===== config.mk =====
export PLATFORM = asap7
export DESIGN_NAME = sclk_meter
export DESIGN_NICKNAME = d
export VERILOG_FILES = /design/src/rtl/sclk_meter_pkg.sv /design/src/rtl/sclk_meter_sync_edge_det.sv /design/src/rtl/sclk_meter.sv
export SDC_FILE = /design/constraint.sdc
export NUM_CORES = 1
export LEC_CHECK = 0
export ABC_AREA = 1
export BUFFER_PORTS_ARGS = -buffer_cell BUFx2_ASAP7_75t_R
export CAP_MARGIN = 20
export CELL_PAD_IN_SITES_DETAIL_PLACEMENT = 1
export CELL_PAD_IN_SITES_GLOBAL_PLACEMENT = 2
export CORE_UTILIZATION = 40
export CORNER = BC
export CTS_CLUSTER_DIAMETER = 25
export DETAILED_ROUTE_END_ITERATION = 16
export PLACE_DENSITY = 0.93
export SLEW_MARGIN = 20
export SYNTH_ARGS = -nofsm -noshare
export SYNTH_HDL_FRONTEND = slang
export SYNTH_HIERARCHICAL = 1
export SYNTH_MINIMUM_KEEP_SIZE = 0
export SYNTH_SLANG_ARGS = --single-unit

===== constraint.sdc =====
# times in ps, capacitances in fF
create_clock -name i_sysclk -period 270 [get_ports i_sysclk]
set_input_delay 54 -clock i_sysclk [delete_from_list [all_inputs] [get_ports i_sysclk]]
set_output_delay 54 -clock i_sysclk [all_outputs]
set_load 5 [all_outputs]

===== src/rtl/sclk_meter_pkg.sv =====
// Shared constants for the prescaler interface: counter widths and the
// sclk_meter FSM state encoding.
package sclk_meter_pkg;

  localparam int SCLK_WIDTH       = 16;
  localparam int PRESCALE_WIDTH   = 16;
  localparam int PRESCALE_MIN_DIV = 2;

  localparam logic [1:0] ST_IDLE    = 2'd0;
  localparam logic [1:0] ST_ARM     = 2'd1;
  localparam logic [1:0] ST_MEASURE = 2'd2;

endpackage


===== src/rtl/sclk_meter_sync_edge_det.sv =====
// Two-flop synchronizer plus history flop for an asynchronous input, with
// enable-gated rise/fall detection (combinational and registered strobes).
module sync_edge_det (
  input  logic clk,
  input  logic rst,
  input  logic en,
  input  logic d,
  output logic rise_comb,
  output logic fall_comb,
  output logic rise,
  output logic fall
);

  logic s1, s2, s3;

  assign rise_comb = en & s2 & ~s3;
  assign fall_comb = en & ~s2 & s3;

  // The registered strobes line up with the cycle in which the caller acts
  // on the combinational versions, so both views agree on "the edge cycle".
  always_ff @(posedge clk or posedge rst) begin
    if (rst) begin
      s1   <= 1'b0;
      s2   <= 1'b0;
      s3   <= 1'b0;
      rise <= 1'b0;
      fall <= 1'b0;
    end else begin
      s1   <= d;
      s2   <= s1;
      s3   <= s2;
      rise <= rise_comb;
      fall <= fall_comb;
    end
  end

endmodule


===== src/rtl/sclk_meter.sv =====
// Measures period and high time of a slow foreign clock in sysclk cycles,
// with rise/fall strobes and a sticky no-edge timeout.
module sclk_meter
  import sclk_meter_pkg::*;
#(
  parameter int          WIDTH   = SCLK_WIDTH,
  parameter int unsigned TIMEOUT = 16'hFFFF
) (
  input  logic             i_sysclk,
  input  logic             i_sysrst,
  input  logic             i_mod_en,
  input  logic             i_sclk,
  output logic             o_sclk_rise,
  output logic             o_sclk_fall,
  output logic [WIDTH-1:0] o_period,
  output logic [WIDTH-1:0] o_high,
  output logic             o_valid,
  output logic             o_timeout
);

  localparam logic [WIDTH-1:0] CNT_MAX     = '1;
  localparam logic [WIDTH-1:0] TIMEOUT_CNT = WIDTH'(TIMEOUT);
  localparam logic [WIDTH-1:0] CNT_ONE     = WIDTH'(1);

  logic             rise;
  logic             fall;
  logic [1:0]       state;
  logic [WIDTH-1:0] per_cnt;
  logic             fall_seen;

  sync_edge_det u_sync (
    .clk       (i_sysclk),
    .rst       (i_sysrst),
    .en        (i_mod_en),
    .d         (i_sclk),
    .rise_comb (rise),
    .fall_comb (fall),
    .rise      (o_sclk_rise),
    .fall      (o_sclk_fall)
  );

  // The FSM reacts to the combinational edges so per_cnt reads 1 in the same
  // cycle the registered rise strobe is visible.
  always_ff @(posedge i_sysclk or posedge i_sysrst) begin
    if (i_sysrst) begin
      state     <= ST_IDLE;
      per_cnt   <= '0;
      fall_seen <= 1'b0;
      o_period  <= '0;
      o_high    <= '0;
      o_valid   <= 1'b0;
      o_timeout <= 1'b0;
    end else begin
      o_valid <= 1'b0;
      if (!i_mod_en) begin
        state     <= ST_IDLE;
        per_cnt   <= '0;
        fall_seen <= 1'b0;
      end else begin
        case (state)
          ST_IDLE: begin
            per_cnt   <= '0;
            fall_seen <= 1'b0;
            state     <= ST_ARM;
          end
          ST_ARM: begin
            if (rise) begin
              per_cnt   <= CNT_ONE;
              fall_seen <= 1'b0;
              state     <= ST_MEASURE;
            end
          end
          ST_MEASURE: begin
            if (rise) begin
              // A rise without a fall in between is a restart, never a result.
              if (fall_seen) begin
                o_period  <= per_cnt;
                o_valid   <= 1'b1;
                o_timeout <= 1'b0;
              end
              per_cnt   <= CNT_ONE;
              fall_seen <= 1'b0;
            end else if (per_cnt == TIMEOUT_CNT) begin
              o_timeout <= 1'b1;
              per_cnt   <= '0;
              fall_seen <= 1'b0;
              state     <= ST_ARM;
            end else begin
              if (per_cnt != CNT_MAX) begin
                per_cnt <= per_cnt + CNT_ONE;
              end
              if (fall) begin
                o_high    <= per_cnt;
                fall_seen <= 1'b1;
              end
            end
          end
          default: state <= ST_IDLE;
        endcase
      end
    end
  end

endmodule


# --- Yosys cells after proc, flatten, opt, wreduce, memory -nomap -nowiden ---
# Index checks and enable logic that the tools add are counted.
op_classes:
  eq_ne: 11
  n_bitwise: 8
  n_mux: 24
  add_sub_neg: 1
  reduce_logical: 8
op_table:
  columns: ["op", "n"]
  rows:
  - ["16-bit two-way mux", 5]
  - ["16-bit one-hot mux with 3 select lines", 1]
  - ["16-bit by 1-bit adder with 16-bit output, second input constant", 1]
  - ["16-bit == test, second input constant", 1]
  - ["16-bit inequality test, second input constant", 1]
  - ["1-bit two-way mux", 12]
  - ["3-bit AND reduction", 3]
  - ["2-bit two-way mux", 4]
  - ["4-bit AND reduction", 2]
  - ["3-bit inequality test, second input constant", 2]
  - ["2-bit one-hot mux with 3 select lines", 1]
  - ["5-bit by 3-bit inequality test with 1-bit output, second input constant", 1]
  - ["5-bit by 4-bit inequality test with 1-bit output, second input constant", 1]
  - ["5-bit AND reduction", 1]
  - ["1-bit AND", 4]
  - ["4-bit by 1-bit inequality test with 1-bit output, second input constant", 1]
  - ["1-bit NOT", 4]
  - ["3-bit by 2-bit inequality test with 1-bit output, second input constant", 1]
  - ["1-bit one-hot mux with 3 select lines", 1]
  - ["2-bit by 1-bit == test with 1-bit output, second input constant", 1]
  - ["2-bit == test, second input constant", 1]
  - ["2-bit zero test", 1]
  - ["2-bit inequality test, second input constant", 1]
  - ["2-bit nonzero test", 1]
word_totals:
  word_cells: 64
  ff_bits: 58

# --- Longest topological paths before layout ---
# Gate-level depths: netlist of the first run.
logic_depth:
  word_depth: 8
  depth_mapped: 10
  depth_no_buf: 9

# --- Modules after synthesis ---
# The synthesis of the first run kept the hierarchy.
modules_own_cells:
  columns: ["mod", "instances", "area_per_inst_um2", "seq_area_each_um2", "cells_each"]
  rows:
  - ["sclk_meter", 1, 40.153, 20.091, 279]
  - ["sync_edge_det", 1, 2.741, 1.895, 15]

# --- Least setup slack after synthesis of the first run ---
# Ideal clock, no wire load.
synth_path:
  path_type: "reg-to-reg"
  startpoint: "register u_sync.s3"
  endpoint: "register o_high[0]"
  n_path_buf: 1
  t_required_ps: 254.4
  setup_slack_ps: 51.6
  path_stages_with_launch: 10
  t_arrival_ps: 202.9
  period_less_slack_ps: 218.4
  cell_sequence: "DFFASRHQNx1 > NAND2x2 > NOR2x2 > INVx1 > AND4x1 > INVx1 > AOI21x1 > NAND2x2 > BUFx6f > OAI21x1"
synth_between:
  elab_chain_cells: 4
  elab_cells_between_ends: 5
  cone_classes: "bitwise: 4; reduce/logical: 1"
synth_rtl:
  columns: ["element", "line", "text"]
  rows:
  - ["start: declaration", "sclk_meter_sync_edge_det.sv:14", "logic s1, s2, s3;"]
  - ["start signal: assignment", "sclk_meter_sync_edge_det.sv:25", "s3 <= 1'b0;"]
  - ["start signal: assignment", "sclk_meter_sync_edge_det.sv:31", "s3 <= s2;"]
  - ["1-bit NOT", "sclk_meter_sync_edge_det.sv:16", "assign rise_comb = en & s2 & ~s3;"]
  - ["1-bit AND", "sclk_meter_sync_edge_det.sv:16", null]
  - ["named net rise", "sclk_meter.sv:25", "logic rise;"]
  - ["1-bit NOT (no line)", null, null]
  - ["5-bit AND reduction (no line)", null, null]
  - ["end signal: assignment", "sclk_meter.sv:93", "o_high <= per_cnt;"]
  - ["end: declaration", "sclk_meter.sv:16", "output logic [WIDTH-1:0] o_high,"]
# The timed path passes the listed nets, and every way through them passes these cells.
# A chain may end at the register's enable or synchronous reset.

# --- Final worst setup path of the first run ---
layout_path:
  startpoint: "register u_sync.s3"
  endpoint: "register o_high[8]"
# Same word-level chain as after synthesis.

==> results of run 1 <==
cells in the mapped netlist (2+ instances only):
master	instances	area share
AOI21x1	7	0.019
AO21x1	15	0.031
NAND2x2	5	0.017
TIEHIx1	2	0.0020
BUFx6f	2	0.0068
BUFx2	4	0.0068
OAI21x1	38	0.10
AND3x1	4	0.0082
NOR2x2	4	0.014
INVx1	63	0.064
OA21x2	4	0.0095
OAI22x1	4	0.014
NOR2x1	36	0.073
NAND2x1	24	0.049
BUFx3	4	0.0082
AND2x2	5	0.010
XOR2x2	6	0.022
DFFASRHQNx1	58	0.51
AND4x1	2	0.0048
worst max-delay path, cell delays in order, from the launching register on:
cell and delay (ps):
DFFASRHQNx1 57, NAND2x2 18, NOR2x2 16, INVx1 15
AND4x1 29, INVx1 14, AOI21x1 19, NAND2x2 30
OAI21x1 15
power by group through the flow:
| stage | Clock (mW) | Sequential (mW) | Combinational [mW] |
|---|---|---|---|
| finish | 0.266 | 0.214 | 0.0455 |
| global route | 0.281 | 0.214 | 0.0482 |
| CTS | 0.270 | 0.214 | 0.0456 |
| detailed placement | 0 | 0.221 | 0.0455 |
| global placement | 0 | 0.221 | 0.0451 |
| floorplan | 0 | 0.220 | 0.0377 |
stage by stage:
| stage | worst slack (ps) | hold WS, ps |
|---|---|---|
| floorplan | 51.6 | 30.8 |
| global placement | 29.3 | 31.2 |
| detailed placement | 24.8 | 31.3 |
| CTS | 38.8 | 3.93 |
| global route | 31.0 | 0.720 |
| finish | 37.4 | 6.00 |
kinds of logic (layout without fill, tap and decap cells):
family	count (synthesis)	count (layout)	share of synthesized area
buf+inv	74	126	0.0887
xor+xnor	7	7	0.0262
other cells	2	58	0.00204
simple gates	83	83	0.187
compound gates	70	70	0.184
flops	58	58	0.513
cell type report:
cell class	count	share of cell area
repair buffers	47	0.0683
inverters	63	0.0531
flip-flops and latches	58	0.424
well taps	76	0.0427
tie cells	58	0.0489
multi-input cells	160	0.328
clock buffers	16	0.0346
sequential cells by signal, indices dropped and copies added (netlist names):
| signal | flops |
|---|---|
| o_high | 16 |
| o_period | 16 |
| per_cnt | 16 |
| state | 2 |
| fall_seen | 1 |
| o_timeout | 1 |
| o_valid | 1 |
| u_sync/fall | 1 |
| u_sync/rise | 1 |
| u_sync/s1 | 1 |
| u_sync/s2 | 1 |
| u_sync/s3 | 1 |
metal layers:
metal,routed length [µm],GRT usage,share of wire
M7,0,0,0
M6,0,0,0
M5,33,0.0285,0.044
M4,51,0.0246,0.068
M3,391,0.135,0.52
M2,273,0.129,0.36
final timing paths:
kind | from | end | slack [ps] | depth (start not counted)
setup / recovery | u_sync/s3 | o_high[8] | 37 | 8
hold / removal | i_sclk | u_sync/s1 | 6 | 1
setup reg to reg | u_sync/s3 | o_high[8] | 37 | 8
hold reg to reg | u_sync/s1 | u_sync/s2 | 31 | 1
max in group asynchronous | i_sysrst | o_period[13] | 191 | 3
min in group asynchronous | i_sysrst | u_sync/rise | 12 | 2
==> summary.md, run 1 <==
| Metric | Value |
|---|---|
| Pwr dens | `10100 nW/µm²` |
| Via density per instance | `around 5.6` |
| Post-route antenna net violation count | `0` |
| Register Area | `~22 µm²` |
| Post-DR wirelength/cell | `~1.6 µm` |
| CTS Buf Count | `9` |
| Combinational Power Share | `0.087` |
| First-pass GRT wire length | `roughly 1200 µm` |
| Share of cells above drive strength 1 | `0.224` |
| Die area | `around 150 µm²` |
| Post-Syn Area | `between 40 and 50 µm²` |
| Post_cts resized | `0` |
| Non-filler instance count after layout | `approximately 480` |
| Max_cap viols | `0` |
| Die Wd | `roughly 12 µm` |
| # Post-CTS Setup Buffers | `0` |
| WP data required | `299 ps` |
| Dominant synthesized flop cell | `DFFASRHQNx1` |
| Setup CP Type | `reg2reg` |
| Clock skew | `3.69 ps` |
| Internal power | `373 µW` |
| Sw power | `153 µW` |
| CTS H-Tree Depth | `3` |
| Nets | `about 400` |
| Actual slew at the worst max-slew pin | `139 ps` |
| Fin. max-slew vios | `0` |
| Number of vias in the routed layout | `between 2000 and 3000` |
| Gr usage total | `0.0646` |
| Final GP Congestion | `about 0.54` |
| Mean Syn Cell Area | `0.146 µm²` |
| N_diodes | `0` |
| Finish-stage setup viols | `0` |
| Sequential fraction of the synthesis area | `0.513` |
| Unrepaired setup endpoints after global routing | `no` |
| Achievable Freq | `4300 MHz` |
| Status | `completed` |
| Placed cell area | `approximately 50 µm²` |
| Reg power frac | `0.407` |
| Crit path launch type | `flop` |
| Drt pass-1 iters | `2` |
| Clock slew at reported path FFs | `between 20 and 25 ps` |
| Commonest non-fill, non-tap cell in the layout | `INVx1` |
| Sw Share | `0.290` |
| Io pins | `40` |
| Placement Rows | `38` |
| CORE AREA | `about 110 µm²` |
| # hold bufs at CTS | `0` |
| Multi-input logic area | `roughly 17 µm²` |
| Residual DRC | `0` |
| Worst relative slew slack | `0.567` |
| Clock insertion delay at the later pin of the skew report | `~45 ps` |
| Final WL | `approximately 750 µm` |
| CTS tree | `built` |
| Initial Util | `0.405` |
| WP data arrival | `between 200 and 300 ps` |
| Power after layout | `525 µW` |
| Crit end category | `flop` |
| Filler cells | `approximately 730` |
| Die height | `around 12 µm` |
| Power share of the clock group | `0.506` |
| Ys Warns | `33` |
| CTS root buf | `BUFx2` |
| Gate Count Post-Synth | `294` |
| Number of global-route vias before repair | `2636` |
| Cells after DPL | `about 460` |
| Grt total ovfl | `0` |
| Post-route minimum period | `233 ps` |
| Synth Register Bits | `58` |
| Clock Path Buffers | `2` |
| IO buf count | `39` |
| Max IR drop VDD | `around 0.0036 V` |
| Final Hold Viols | `0` |
| LEAKAGE | `around 26 nW` |
| Asr flop ratio synth | `1.00` |
| P&R area growth vs syn | `20.9%` |
| Count of cell types in the netlist | `26` |
| Largest fanout on the critical path | `17` |
| Hold Path Class | `in2reg` |
| Design Area, Final | `just over 50 µm²` |
| Clock sinks | `58` |
| Post-Route Utilization | `0.490` |
| Largest net degree at the start of global routing | `54` |
| Tcrit/Tclk final | `0.862` |
| Most frequent cells in the layout | `63 x INVx1, 58 x DFFASRHQNx1, 58 x TIEHIx1` |
| DRT iter0 DRCs | `34` |
| DP HPWL | `578 µm` |
| Setup_tns | `0 ps` |
(Power assumes the default switching activity.)
==> run 2, diff against run 1 <==
--- a/config.mk
+++ b/config.mk
@@ -10,11 +10,11 @@
 export CAP_MARGIN = 20
 export CELL_PAD_IN_SITES_DETAIL_PLACEMENT = 1
 export CELL_PAD_IN_SITES_GLOBAL_PLACEMENT = 2
-export CORE_UTILIZATION = 40
+export CORE_UTILIZATION = 43
 export CORNER = BC
 export CTS_CLUSTER_DIAMETER = 25
 export DETAILED_ROUTE_END_ITERATION = 16
-export PLACE_DENSITY = 0.93
+export PLACE_DENSITY = 0.95
 export SLEW_MARGIN = 20
 export SYNTH_ARGS = -nofsm -noshare
 export SYNTH_HDL_FRONTEND = slang
==> constraint.sdc (replaced) <==
# times in ps, capacitances in fF
create_clock -name i_sysclk -period 280 [get_ports i_sysclk]
set_input_delay 56 -clock i_sysclk [delete_from_list [all_inputs] [get_ports i_sysclk]]
set_output_delay 56 -clock i_sysclk [all_outputs]
set_load 5 [all_outputs]
==> summary.md, run 2 (synthesis results as in run 1) <==
| Metric | Value |
|---|---|
| Actual slew at the worst max-slew pin | `118 ps` |
| P&R area growth vs syn | `20.0%` |
| Fin. max-slew vios | `0` |
| Via density per instance | `roughly 5.6` |
| Final Hold Viols | `0` |
| Post-route minimum period | `approximately 240 ps` |
| Max_cap viols | `0` |
| Cell mode on critical path | `NAND2x1` |
| Commonest non-fill, non-tap cell in the layout | `INVx1` |
| Final WL | `between 700 and 800 µm` |
| M4 WL | `57 µm` |
| Worst Reg-to-Reg Cells | `8` |
| # Post-CTS Setup Buffers | `0` |
| Hold depth | `1` |
| Placement Rows | `36` |
| Initial Util | `0.444` |
| Share of cells above drive strength 1 | `0.222` |
| Power after layout | `about 460 µW` |
| Setup_tns | `0 ps` |
| Gr usage total | `0.0707` |
| Unrepaired setup endpoints after global routing | `no` |
| Post-DR wirelength/cell | `approximately 1.6 µm` |
| Largest net degree at the start of global routing | `37` |
| LEAKAGE | `around 25 nW` |
| IO buf count | `39` |
| CTS tree | `built` |
| Clock skew | `4.64 ps` |
| Achievable Freq | `about 4200 MHz` |
| Clock insertion delay at the later pin of the skew report | `47 ps` |
| M3 wire length | `a little under 400 µm` |
| Status | `completed` |
| CTS H-Tree Depth | `3` |
| CP max-delay cell | `DFFASRHQNx1` |
| Setup CP Type | `reg2reg` |
| Die height | `between 10 and 15 µm` |
| Clock sinks | `58` |
| Number of global-route vias before repair | `between 2000 and 3000` |
| Final GP Congestion | `~0.54` |
| Grt total ovfl | `0` |
| Tcrit/Tclk final | `0.851` |
| Top layer in use | `M5` |
| Clock slew at reported path FFs | `~27 ps` |
| WP data required | `approximately 310 ps` |
| Hold Path Class | `in2reg` |
| Max IR drop VDD | `~0.0021 V` |
| Most frequent cells in the layout | `63 x INVx1, 58 x DFFASRHQNx1, 58 x TIEHIx1` |
| DRT iter0 DRCs | `33` |
| Post_cts resized | `0` |
| Nets | `400` |
| Hold_sp | `i_sclk` |
| Die Wd | `12.0 µm` |
| Crit end category | `flop` |
| Post-route antenna net violation count | `0` |
| Die area | `between 100 and 150 µm²` |
| Io pins | `40` |
| CTS Buf Count | `9` |
| Routed length on M2 | `303 µm` |
| Largest regs | `o_high x16, o_period x16, per_cnt x16` |
| Drt pass-1 iters | `4` |
| Pwr dens | `between 8000 and 9000 nW/µm²` |
| DP HPWL | `slightly below 600 µm` |
| Hold path endpoint | `u_sync/s1` |
| CP Cell Sequence | `NAND2x2 > NOR2x2 > INVx1 > AND4x1 > OAI21x1 > NAND2x1 > NAND2x1 > NOR2x1` |
| Worst relative slew slack | `0.631` |
| Non-filler instance count after layout | `between 400 and 500` |
| Worst R2R Setup Slack | `approximately 42 ps` |
| Residual DRC | `0` |
| Crit-path max cell delay | `approximately 57 ps` |
| Clock Path Buffers | `2` |
| CORE AREA | `between 90 and 100 µm²` |
| First-pass GRT wire length | `roughly 1300 µm` |
| Crit path launch type | `flop` |
| Number of vias in the routed layout | `2667` |
| FF-to-FF End | `per_cnt[7]` |
| RR Startpoint | `u_sync/s3` |
| Cells after DPL | `around 460` |
| # hold bufs at CTS | `0` |
| WP data arrival | `approximately 270 ps` |
| CTS root buf | `BUFx2` |
| Finish-stage setup viols | `0` |
| Largest fanout on the critical path | `9` |
| N_diodes | `0` |
run 2: cell count changes in the layout (fill, tap and decap cells not counted):
cell	before	now
BUFx3	8	3
BUFx6f	0	4
BUFx8	3	0
INVx3	0	3
INVx4	0	3
BUFx2	50	48
BUFx12	2	1
run 2: area by class of cell:
type | instances | area, µm²
Clock buffer | 10 | 0.889
Clock inverter | 6 | 0.481
Fill cell | 713 | 45.1
Inverter | 63 | 2.76
Multi-Input combinational cell | 160 | 17.0
Sequential cell | 58 | 22.0
Tap cell | 72 | 2.10
Tie cell | 58 | 2.54
Timing Repair Buffer | 46 | 3.69
run 2: per-layer routing:
metal  GRT usage  vias up
M3         0.145      114
M2         0.153     1481
M5        0.0255        0
M7             0        -
M6             0        0
M4        0.0228       31
M1             -     1041
run 2: per-stage QoR:
| stage | instance area [µm²] | util | hold WS [ps] | setup slack, ps |
|---|---|---|---|---|
| final | 51.5 | 0.533 | 4.93 | 41.8 |
| after CTS | 51.5 | 0.533 | 4.34 | 43.7 |
| after floorplan | 45.3 | - | 30.8 | 61.6 |
| after global placement | 50.1 | 0.519 | 31.3 | 32.0 |
| after global routing | 51.5 | 0.533 | 0.842 | 31.9 |
| after detailed placement | 50.1 | 0.519 | 31.5 | 28.8 |
run 2: how the worst max path moves through the flow:
| stage | start | endpoint | cells after the start |
|---|---|---|---|
| detailed placement | i_mod_en | per_cnt[14] | 9 |
| CTS | u_sync/s3 | per_cnt[14] | 8 |
| floorplan | u_sync/s3 | o_high[0] | 9 |
| global placement | i_mod_en | per_cnt[7] | 9 |
| finish | u_sync/s3 | per_cnt[7] | 8 |
| global route | u_sync/s3 | per_cnt[7] | 8 |
run 2: worst max-delay path: cells and delay by family, from the launching register on:
kind | cells | cell delay [ps]
flip-flops | 1 | 57
AO/OA/AOI/OAI | 1 | 33
AND/OR/NAND/NOR | 6 | 115
buffers and inverters | 1 | 15
run 2: where the power goes:
group / switching, mW / internal, mW
registers: 0.00419 / 0.202
logic: 0.0339 / 0.0113
clock network: 0.129 / 0.0792
==> run 3, diff against run 2 <==
--- a/config.mk
+++ b/config.mk
@@ -8,12 +8,13 @@
 export ABC_AREA = 1
 export BUFFER_PORTS_ARGS = -buffer_cell BUFx2_ASAP7_75t_R
 export CAP_MARGIN = 20
-export CELL_PAD_IN_SITES_DETAIL_PLACEMENT = 1
+export CELL_PAD_IN_SITES_DETAIL_PLACEMENT = 0
 export CELL_PAD_IN_SITES_GLOBAL_PLACEMENT = 2
 export CORE_UTILIZATION = 43
 export CORNER = BC
 export CTS_CLUSTER_DIAMETER = 25
 export DETAILED_ROUTE_END_ITERATION = 16
+export GPL_TIMING_DRIVEN = 0
 export PLACE_DENSITY = 0.95
 export SLEW_MARGIN = 20
 export SYNTH_ARGS = -nofsm -noshare
==> summary.md, run 3 (synthesis results as in run 1) <==
| Metric | Value |
|---|---|
| CTS H-Tree Depth | `3` |
| N_diodes | `0` |
| M3 wire length | `about 360 µm` |
| Power after layout | `479 µW` |
| LEAKAGE | `roughly 26 nW` |
| CTS Buf Count | `9` |
| Max_cap viols | `0` |
| Io pins | `40` |
| Worst relative slew slack | `0.692` |
| Placement Rows | `36` |
| Commonest non-fill, non-tap cell in the layout | `INVx1` |
| Largest regs | `o_high x16, o_period x16, per_cnt x16` |
| CP Buf/Inv Count | `3` |
| Gr usage total | `0.0673` |
| Die area | `around 140 µm²` |
| Tcrit/Tclk final | `0.855` |
| Crit path launch type | `flop` |
| WP data arrival | `271 ps` |
| Status | `completed` |
| Die height | `between 10 and 15 µm` |
| First-pass GRT wire length | `1260 µm` |
| IO buf count | `39` |
| Post-DR wirelength/cell | `between 1.5 and 2 µm` |
| CORE AREA | `between 90 and 100 µm²` |
| Cell family with most CP delay | `simple AND/OR/NAND/NOR gates` |
| Post-route antenna net violation count | `0` |
| P&R area growth vs syn | `21.7%` |
| Nets | `between 400 and 500` |
| Actual slew at the worst max-slew pin | `just under 100 ps` |
| Number of global-route vias before repair | `2586` |
| Fin. max-slew vios | `0` |
| Achievable Freq | `about 4200 MHz` |
| Most frequent cells in the layout | `62 x INVx1, 58 x DFFASRHQNx1, 58 x TIEHIx1` |
| Number of vias in the routed layout | `2673` |
| Largest net degree at the start of global routing | `31` |
| Clock insertion delay at the later pin of the skew report | `roughly 45 ps` |
| Via density per instance | `~5.6` |
| Crit end category | `flop` |
| Die Wd | `12.0 µm` |
| Final GP Congestion | `~0.52` |
| Final Hold Viols | `0` |
| CP max-delay cell | `DFFASRHQNx1` |
| M4 WL | `between 40 and 50 µm` |
| CTS root buf | `BUFx2` |
| Setup CP Type | `reg2reg` |
| Max IR drop VDD | `approximately 0.0028 V` |
| Clock skew | `just over 4 ps` |
| Post-route minimum period | `between 200 and 250 ps` |
| Post_cts resized | `0` |
| Drt pass-1 iters | `3` |
| CTS tree | `built` |
| Residual DRC | `0` |
| Clock slew at reported path FFs | `23 ps` |
| Setup_tns | `0 ps` |
| Grt total ovfl | `0` |
| Hold Path Class | `in2reg` |
| Routed length on M2 | `304 µm` |
| WP data required | `about 310 ps` |
| DRT iter0 DRCs | `25` |
| DP HPWL | `roughly 560 µm` |
| Final WL | `around 740 µm` |
| # hold bufs at CTS | `0` |
| # Post-CTS Setup Buffers | `0` |
| Largest fanout on the critical path | `10` |
| Filler cells | `~540` |
| Share of cells above drive strength 1 | `0.234` |
| Finish-stage setup viols | `0` |
| Initial Util | `0.444` |
| Clock sinks | `58` |
| Unrepaired setup endpoints after global routing | `no` |
| Crit-path max cell delay | `between 50 and 60 ps` |
| Pwr dens | `around 9200 nW/µm²` |
| Clock Path Buffers | `2` |
| CP Cell Sequence | `NAND2x2 > NOR2x2 > INVx1 > AND4x1 > INVx1 > AOI21x1 > NAND2x2 > BUFx6f > OAI21x1` |
-- run 3: cell count changes in the layout (fill, tap and decap cells not counted), moves of 2 or more --
cell,previous run,this run
INVx3,3,1
BUFx2,48,53
BUFx8,0,2
BUFx6f,4,2
-- run 3: area by class of cell --
type / count / area (µm²) / share of cell area
Buffer: 11 / 1.05 / 0.0201
Sequential cell: 58 / 22.0 / 0.421
Tap cell: 72 / 2.10 / 0.0402
Tie cell: 58 / 2.54 / 0.0486
Multi-Input combinational cell: 160 / 17.0 / 0.326
Clock inverter: 3 / 0.248 / 0.00475
Inverter: 63 / 2.77 / 0.0531
Clock buffer: 13 / 1.31 / 0.0251
Timing Repair Buffer: 40 / 3.16 / 0.0606
-- run 3: metrics by stage --
| step | hold slack (ps) | utilization | instances | setup slack (ps) | cell area [µm²] |
|---|---|---|---|---|---|
| after floorplan | 30.8 | - | 350 | 61.6 | 45.3 |
| after global placement | 31.4 | 0.521 | 461 | 23.8 | 50.3 |
| after detailed placement | 31.9 | 0.524 | 462 | 23.2 | 50.6 |
| after CTS | 5.70 | 0.540 | 478 | 40.2 | 52.2 |
| after global routing | 3.03 | 0.540 | 478 | 28.4 | 52.2 |
| final | 6.96 | 0.540 | 478 | 40.6 | 52.2 |
-- run 3: path summary, 6_finish.rpt --
kind,slack (ps),endpoint,startpoint,depth (start not counted)
max,41,o_high[2],u_sync/s3,9
min,7,u_sync/s1,i_sclk,1
max reg2reg,41,o_high[2],u_sync/s3,9
min reg2reg,32,u_sync/s2,u_sync/s1,1
max in group asynchronous,188,per_cnt[13],i_sysrst,3
min in group asynchronous,13,u_sync/s1,i_sysrst,2
-- run 3: layer usage --
metal / vias up / track usage / share of wire
M1: 1051 / - / -
M2: 1493 / 0.149 / 0.41
M3: 100 / 0.133 / 0.49
M4: 29 / 0.0231 / 0.064
M5: 0 / 0.0253 / 0.034
M6: 0 / 0 / 0
M7: - / 0 / 0
-- run 3: power breakdown --
group / internal, mW / switching (mW)
clock network: 0.109 / 0.120
registers: 0.202 / 0.00412
logic: 0.0113 / 0.0334
-- run 3: worst register-to-register path: stages, from the launching register on --
cell	delay [ps]
DFFASRHQNx1	56
NAND2x2	17
NOR2x2	16
INVx1	15
AND4x1	29
INVx1	14
AOI21x1	19
NAND2x2	20
BUFx6f	24
OAI21x1	14
